### config.mk
export PLATFORM = ihp-sg13g2
export DESIGN_NAME = id_ex_pipe_stage
export DESIGN_NICKNAME = d
export VERILOG_FILES = /design/src/rtl/id_ex_pkg.sv /design/src/rtl/id_ex_skid_buf.sv /design/src/rtl/id_ex_pipe_stage.sv
export SDC_FILE = /design/constraint.sdc
export NUM_CORES = 1
export LEC_CHECK = 0
export ABC_AREA = 1
export BUFFER_PORTS_ARGS = -buffer_cell sg13g2_buf_2
export CORE_MARGIN = 18
export CORE_UTILIZATION = 29
export DETAILED_ROUTE_END_ITERATION = 8
export GPL_TIMING_DRIVEN = 0
export PLACE_DENSITY = 0.56
export RECOVER_POWER = 100
export SLEW_MARGIN = 40
export SYNTH_ARGS = -nofsm -noshare
export SYNTH_HDL_FRONTEND = slang
export SYNTH_HIERARCHICAL = 1
export SYNTH_SLANG_ARGS = --single-unit
### constraint.sdc
create_clock -name clk -period 1.38 [get_ports clk]
set_input_delay 0.276 -clock clk [delete_from_list [all_inputs] [get_ports clk]]
set_output_delay 0.276 -clock clk [all_outputs]
set_load 0.1 [all_outputs]
### src/rtl/id_ex_pkg.sv
// Shared types for the decode->execute pipeline register: control/data bundles and helpers.
// Latency: n/a (types and pure functions only).
// Backpressure: n/a.
package id_ex_pkg;

    localparam int DATA_WIDTH     = 32;
    localparam int REG_ADDR_WIDTH = 5;
    localparam int ALU_CTRL_WIDTH = 4;

    typedef struct packed {
        logic                      reg_write;
        logic [1:0]                result_src;
        logic                      mem_write;
        logic                      branch;
        logic [ALU_CTRL_WIDTH-1:0] alu_ctrl;
        logic                      alu_src;
        logic [2:0]                imm_src;
        logic                      jalr;
        logic [2:0]                funct3;
    } id_ex_ctrl_t;

    typedef struct packed {
        logic [DATA_WIDTH-1:0]     rd1;
        logic [DATA_WIDTH-1:0]     rd2;
        logic [DATA_WIDTH-1:0]     pc;
        logic [DATA_WIDTH-1:0]     imm_ext;
        logic [DATA_WIDTH-1:0]     pc_plus4;
        logic [DATA_WIDTH-1:0]     addr_sel;
        logic [REG_ADDR_WIDTH-1:0] rd;
    } id_ex_data_t;

    localparam id_ex_ctrl_t ID_EX_CTRL_BUBBLE = '0;

    // Strip every field that could change architectural state or redirect the PC.
    function automatic id_ex_ctrl_t gate_bubble(input id_ex_ctrl_t c);
        id_ex_ctrl_t g;
        g           = c;
        g.reg_write = 1'b0;
        g.mem_write = 1'b0;
        g.branch    = 1'b0;
        g.jalr      = 1'b0;
        return g;
    endfunction

    // x0 is hardwired to zero, so a write to it is dropped at capture time.
    function automatic id_ex_ctrl_t gate_rd0(input id_ex_ctrl_t c,
                                             input logic [REG_ADDR_WIDTH-1:0] rd);
        id_ex_ctrl_t g;
        g           = c;
        g.reg_write = c.reg_write & (rd != '0);
        return g;
    endfunction

endpackage

### src/rtl/id_ex_skid_buf.sv
// One-entry payload+valid holding register that catches an instruction while the main stage stalls.
// Latency: 1 cycle from i_load to o_valid.
// Backpressure: none internally; the parent only loads it while it is empty.
module id_ex_skid_buf
    import id_ex_pkg::*;
(
    input  logic        clk,
    input  logic        rst_n,
    input  logic        i_load,
    input  logic        i_clear,
    input  id_ex_ctrl_t i_ctrl,
    input  id_ex_data_t i_data,
    output logic        o_valid,
    output id_ex_ctrl_t o_ctrl,
    output id_ex_data_t o_data
);

    logic        r_valid;
    id_ex_ctrl_t r_ctrl;
    id_ex_data_t r_data;

    // Clear (drain or flush) beats load; payload is only written on load.
    always_ff @(posedge clk or negedge rst_n) begin
        if (!rst_n) begin
            r_valid <= 1'b0;
            r_ctrl  <= '0;
            r_data  <= '0;
        end else if (i_clear) begin
            r_valid <= 1'b0;
        end else if (i_load) begin
            r_valid <= 1'b1;
            r_ctrl  <= i_ctrl;
            r_data  <= i_data;
        end
    end

    assign o_valid = r_valid;
    assign o_ctrl  = r_ctrl;
    assign o_data  = r_data;

endmodule

### src/rtl/id_ex_pipe_stage.sv
// Decode->execute pipeline register with valid/ready handshake, flush-to-bubble and x0 write gating.
// Latency: 1 cycle; optional skid entry (ID_EX_SKID_EN) keeps ready_o registered at 1 instr/cycle.
// Backpressure: stalls hold the main register; without skid ready_o = ~valid | ready_i.
module id_ex_pipe_stage
    import id_ex_pkg::*;
(
    input  logic        clk,
    input  logic        rst_n,
    input  logic        valid_i,
    output logic        ready_o,
    input  logic        flush_i,
    input  id_ex_ctrl_t ctrl_i,
    input  id_ex_data_t data_i,
    output logic        valid_o,
    input  logic        ready_i,
    output id_ex_ctrl_t ctrl_o,
    output id_ex_data_t data_o
);

    logic        r_valid;
    id_ex_ctrl_t r_ctrl;
    id_ex_data_t r_data;

    logic        w_accept;
    logic        w_issue;
    logic        w_load_main;
    id_ex_ctrl_t w_ctrl_in;
    id_ex_ctrl_t w_next_ctrl;
    id_ex_data_t w_next_data;

    assign w_accept  = valid_i & ready_o;
    assign w_issue   = r_valid & ready_i;
    assign w_ctrl_in = gate_rd0(ctrl_i, data_i.rd);

`ifdef ID_EX_SKID_EN
    logic        w_skid_vld;
    logic        w_skid_load;
    logic        w_skid_clear;
    id_ex_ctrl_t w_skid_ctrl;
    id_ex_data_t w_skid_data;

    // Catch the input only when main is full and cannot move this cycle.
    assign w_skid_load  = w_accept & r_valid & ~ready_i & ~flush_i;
    // Empty on flush, or when its entry moves into main on an issue.
    assign w_skid_clear = flush_i | (w_skid_vld & w_issue);

    id_ex_skid_buf u_skid (
        .clk     (clk),
        .rst_n   (rst_n),
        .i_load  (w_skid_load),
        .i_clear (w_skid_clear),
        .i_ctrl  (w_ctrl_in),
        .i_data  (data_i),
        .o_valid (w_skid_vld),
        .o_ctrl  (w_skid_ctrl),
        .o_data  (w_skid_data)
    );

    // Ready comes straight off the skid flop: no ready_i->ready_o path.
    assign ready_o = ~w_skid_vld;

    // Older skid entry goes first; input can't be accepted while skid is full.
    always_comb begin
        w_load_main = ~flush_i &
                      ((w_skid_vld & w_issue) | (w_accept & (~r_valid | ready_i)));
        w_next_ctrl = w_skid_vld ? w_skid_ctrl : w_ctrl_in;
        w_next_data = w_skid_vld ? w_skid_data : data_i;
    end
`else
    assign ready_o = ~r_valid | ready_i;

    // Accept already implies main is empty or draining this cycle.
    always_comb begin
        w_load_main = ~flush_i & w_accept;
        w_next_ctrl = w_ctrl_in;
        w_next_data = data_i;
    end
`endif

    // Main register: flush first, then load, then drain on a bare issue; otherwise hold.
    always_ff @(posedge clk or negedge rst_n) begin
        if (!rst_n) begin
            r_valid <= 1'b0;
            r_ctrl  <= '0;
            r_data  <= '0;
        end else if (flush_i) begin
            r_valid <= 1'b0;
        end else if (w_load_main) begin
            r_valid <= 1'b1;
            r_ctrl  <= w_next_ctrl;
            r_data  <= w_next_data;
        end else if (w_issue) begin
            r_valid <= 1'b0;
        end
    end

    assign valid_o = r_valid;
    assign ctrl_o  = r_valid ? r_ctrl : gate_bubble(r_ctrl);
    assign data_o  = r_data;

endmodule

After elaboration in Yosys (flattened, before gate mapping) --
Index checks and enable logic that the tools add are counted.
Word-level totals: register bits after elaboration 215, bits of input ports 219, logic and storage cells 31
Operators by class: muxes and demuxes 4, bitwise operators 7, reduce and logical (&&, ||, !) cells 3
Operator list (count):
- 2-to-1 mux 17 bit | 1
- nonzero test 5 bit | 1
- bitwise AND 1 bit | 4
- 2-to-1 mux 1 bit | 3
- nonzero test 3 bit | 1
- inverter 1 bit | 2
- AND reduction 2 bit | 1
- bitwise OR 1 bit | 1

Longest topological paths before layout --
depth in word-level cells 6, gate-level depth with buffers 8, depth with buffers taken out 6

Worst setup path before layout --
Ideal clock, no wire load.
path type register to register, from register r_valid, in the netlist valid_o, to register r_data, in the netlist data_o[0], library setup time 0.126 ns, arrival time 1.427 ns, data required time 1.254 ns, setup slack -0.173 ns, stages on the path, launching flop included 8, buffers on the path 3, period minus slack after synthesis 1.553 ns, cell sequence dfrbpq_1 nand2_2 nand2_2 buf_8 buf_16 buf_16 nand2_2 o21ai_1
On the way: longest elaborated chain between the ends 5
RTL lines:
- from (decl) | line id_ex_pipe_stage.sv:20 | logic r_valid;
- from (signal assigned) | line id_ex_pipe_stage.sv:83 | r_valid <= 1'b0;
- from (signal assigned) | line id_ex_pipe_stage.sv:87 | r_valid <= 1'b0;
- from (signal assigned) | line id_ex_pipe_stage.sv:89 | r_valid <= 1'b1;
- inverter 1 bit | line id_ex_pipe_stage.sv:70 | assign ready_o = ~r_valid | ready_i;
- bitwise OR 1 bit | line id_ex_pipe_stage.sv:70
- net ready_o | line id_ex_pipe_stage.sv:10 | output logic ready_o,
- bitwise AND 1 bit | line id_ex_pipe_stage.sv:31 | assign w_accept = valid_i & ready_o;
- bitwise AND 1 bit | line id_ex_pipe_stage.sv:74 | w_load_main = ~flush_i & w_accept;
- AND reduction 2 bit (no source line)
- to (signal assigned) | line id_ex_pipe_stage.sv:91 | r_data <= w_next_data;
- to (decl) | line id_ex_pipe_stage.sv:22 | id_ex_data_t r_data;
The timed path passes the listed nets, and every way through them passes these cells. A chain may end at the register's enable or synchronous reset.

Final worst setup path --
from register r_valid, in the netlist valid_o, to register r_data, in the netlist data_o[117]
On the way: longest elaborated chain between the ends 5
RTL lines (line):
- inverter 1 bit | id_ex_pipe_stage.sv:70
- bitwise OR 1 bit | id_ex_pipe_stage.sv:70
- bitwise AND 1 bit | id_ex_pipe_stage.sv:31
- bitwise AND 1 bit | id_ex_pipe_stage.sv:74
- AND reduction 2 bit (no source line)
No other way between the ends.

==> impl_metrics.py <==
metrics = {
    "outcome": {
        "run_status": "finished, final reports clean",
    },
    "die": {
        "ios": 435,
        "rows": 65,
        "die_height_um": 284,
        "core_sq_um": 60700,
        "design.die.area_sq_um": 80600,
        "initial_core_util_pct": 29.3,
        "die_w_um": 284,
        "nWellTaps": 0,
    },
    "clock_tree": {
        "cts_max_path_buffers": 3,
        "numCtsBuffers": 32,
        "ctsHoldBuffers": 0,
        "cts.clk_slew.worst_paths_ns": 0.03,
        "clock_sinks": 215,
        "tritoncts": "built",
        "cts_max_level": 2,
        "cts-root-buf": "buf_8",
        "clk-insertion-delay-late_ns": 0.30,
    },
    "finish": {
        "final_cell_mix": "buf_1 (316), buf_2 (233), inv_1 (218)",
        "antenna_cells": 0,
        "nFillCells": 3999,
        "layout_commonest_cell": "buf_1",
        "areaGrowthSynthToFinish_pct": 27.7,
        "nets": 1708,
        "utilization_pct": 37.5,
        "post_route_cells_drive_above_1_share_pct": 29.8,
    },
    "critical_path": {
        "crit_fanout": 8,
        "arrival_ns": 1.45,
        "r2r-end": "data_o[117]",
        "worstPathRequired_ns": 1.55,
        "worstSetupPathType": "flip-flop to flip-flop",
        "endpoint_kind": "flip-flop",
        "startpoint_type": "flip-flop",
        "worstRegToRegCells": 9,
        "reg2reg_from": "valid_o",
        "r2r_setup_slack_ns": 0.1,
    },
    "route": {
        "ant_nets": 0,
        "via_count": 7700,
        "avgViaCountPerCell": 5.17,
        "wl_per_cell_um": 32.0,
        "dr.first_iter.drc_count": 258,
        "drt-total-wl_um": 47700,
        "drc": 0,
        "dr.pass1.iters": 6,
    },
    "synth": {
        "yosysSeqAreaShare_pct": 59.1,
        "syn_nets": 1155,
        "netlist_instances": 936,
        "yosysWarnings": 3,
        "synth-seq-cells": 215,
        "syn_area_per_cell_sq_um": 19.0,
        "syn_area_sq_um": 17800,
        "synth_cell_types": 14,
    },
    "grt": {
        "grt_pass1_wl_um": 68400,
        "first_global_vias": 8633,
        "grt_overflow": 0,
        "antenna_found_initial": 0,
        "grt_max_degree": 9,
        "grtUsageTotal_pct": 7.58,
    },
    "pwr": {
        "switching_share_pct": 31.2,
        "seq_power_share_pct": 49.6,
        "p_per_area_nw_per_um2": 871,
        "power_frac_comb_pct": 25.1,
        "max-vdd-ir-drop_v": 0.00930,
        "p_switching_w": 0.00619,
        "p_clk_share_pct": 25.3,
        "p_leak_nw": 2500,
        "p_int_w": 0.0136,
    },
    "timing": {
        "fin_crit_sh_pct": 92.9,
        "fmax_ghz": 0.780,
        "setup_viol": 0,
        "relSlewSlack_pct": 79.2,
        "fin_ws_ns": 0.0978,
        "drv_fanout": 0,
        "hold_violations": 0,
        "fin_hold_ws_ns": 0.0999,
        "min_period_ns": 1.28,
        "clock_skew_ns": 0.00797,
        "rsz0062_at_grt": "no",
        "slew_violations": 0,
        "worstMarginPinSlew_ns": 0.522,
    },
    "worst_hold_path": {
        "hp-start": "flush_i",
        "holdPathStages": 2,
        "hold_class": "primary input to flip-flop",
        "min_to": "valid_o",
    },
    "placed_design": {
        "pre_cts_ws_ns": -0.670,
        "dp_hpwl_um": 39900,
        "portBuffers": 434,
        "gp_congestion": 0.608,
    },
    "run": {
        "cap_violations": 0,
    },
}
[critical path, stage by stage (launching register included)]
cell      delay [ns]
dfrbpq_2        0.22
nand2_2         0.08
nand2_2         0.07
buf_8           0.11
buf_16          0.08
buf_8           0.12
buf_8           0.10
buf_1           0.22
nand2_1         0.09
o21ai_1         0.05
[cells in the mapped netlist (all sizes together)]
cell / instances / area share, %
a21oi: 1 / 0.051
buf: 61 / 9.9
dfrbpq: 215 / 59
inv: 219 / 6.7
nand2: 222 / 13
nand3: 1 / 0.051
nor2: 3 / 0.14
nor2b: 1 / 0.051
o21ai: 213 / 11
[state kept, by name (all words and copies together), names as in the netlist]
signal	count
r_ctrl	17
valid_o	1
data_o	197
[cell families after synthesis]
family / after synthesis / synth area share [%]
AOI/OAI and AO/OA: 214 / 10.9
buffers and inverters: 280 / 16.6
DFF: 215 / 59.1
and+or+nand+nor: 227 / 13.3
[per-stage QoR]
| stage | power (W) | setup TNS [ns] | instances | instance area [sq um] |
|---|---|---|---|---|
| floorplan | 0.0139 | 0 | 936 | 17800 |
| global placement | 0.0152 | -403.30 | 1370 | 21800 |
| detailed placement | 0.0153 | -106.13 | 1455 | 22400 |
| CTS | 0.0203 | 0 | 1489 | 23800 |
| global route | 0.0204 | 0 | 1489 | 22700 |
| finish | 0.0198 | 0 | 1489 | 22700 |
[repair_timing]
action / 4_1_cts / 5_1_grt
gates resized for setup: 25 / 8
setup buffers: 0 / 0
endpoints found under the setup margin: 182 / 107
gates cloned: 0 / 0
[power groups by stage]
stage,Clock [W],Combinational [W],Sequential [W]
after floorplan,0,0.00114,0.0127
after global placement,0,0.00523,0.00999
after detailed placement,0,0.00534,0.00993
after CTS,0.00508,0.00533,0.00988
after global routing,0.00531,0.00520,0.00990
final,0.00501,0.00497,0.00984
[final cells by class]
| type | instances | area (sq um) | area share (%) |
|---|---|---|---|
| inverter | 219 | 1200 | 5.26 |
| multi-input combinational | 441 | 4110 | 18.1 |
| buffer | 61 | 1280 | 5.62 |
| timing repair buffer | 519 | 4230 | 18.6 |
| clock inverter | 1 | 5.44 | 0.0239 |
| sequential | 215 | 10500 | 46.3 |
| clock buffer | 33 | 1390 | 6.10 |
[how the worst max path moves through the flow]
stage | from | endpoint | cells after the start
2_1_floorplan | valid_o | data_o[0] | 7
3_3_place_gp | rst_n | r_ctrl[3] | 1
3_5_place_dp | ready_i | data_o[71] | 11
4_1_cts | valid_o | data_o[108] | 8
5_1_grt | valid_o | data_o[65] | 8
6_report | valid_o | data_o[117] | 9
[metal layers]
layer	share of wire, %	wire (um)	up-vias	track usage, %
Metal5	0.023	11	-	0
Metal4	0.88	422	4	0
Metal3	51	24200	55	13.8
Metal2	48	23100	3540	16.8
Metal1	-	-	4101	-
(Power assumes the default switching activity.)
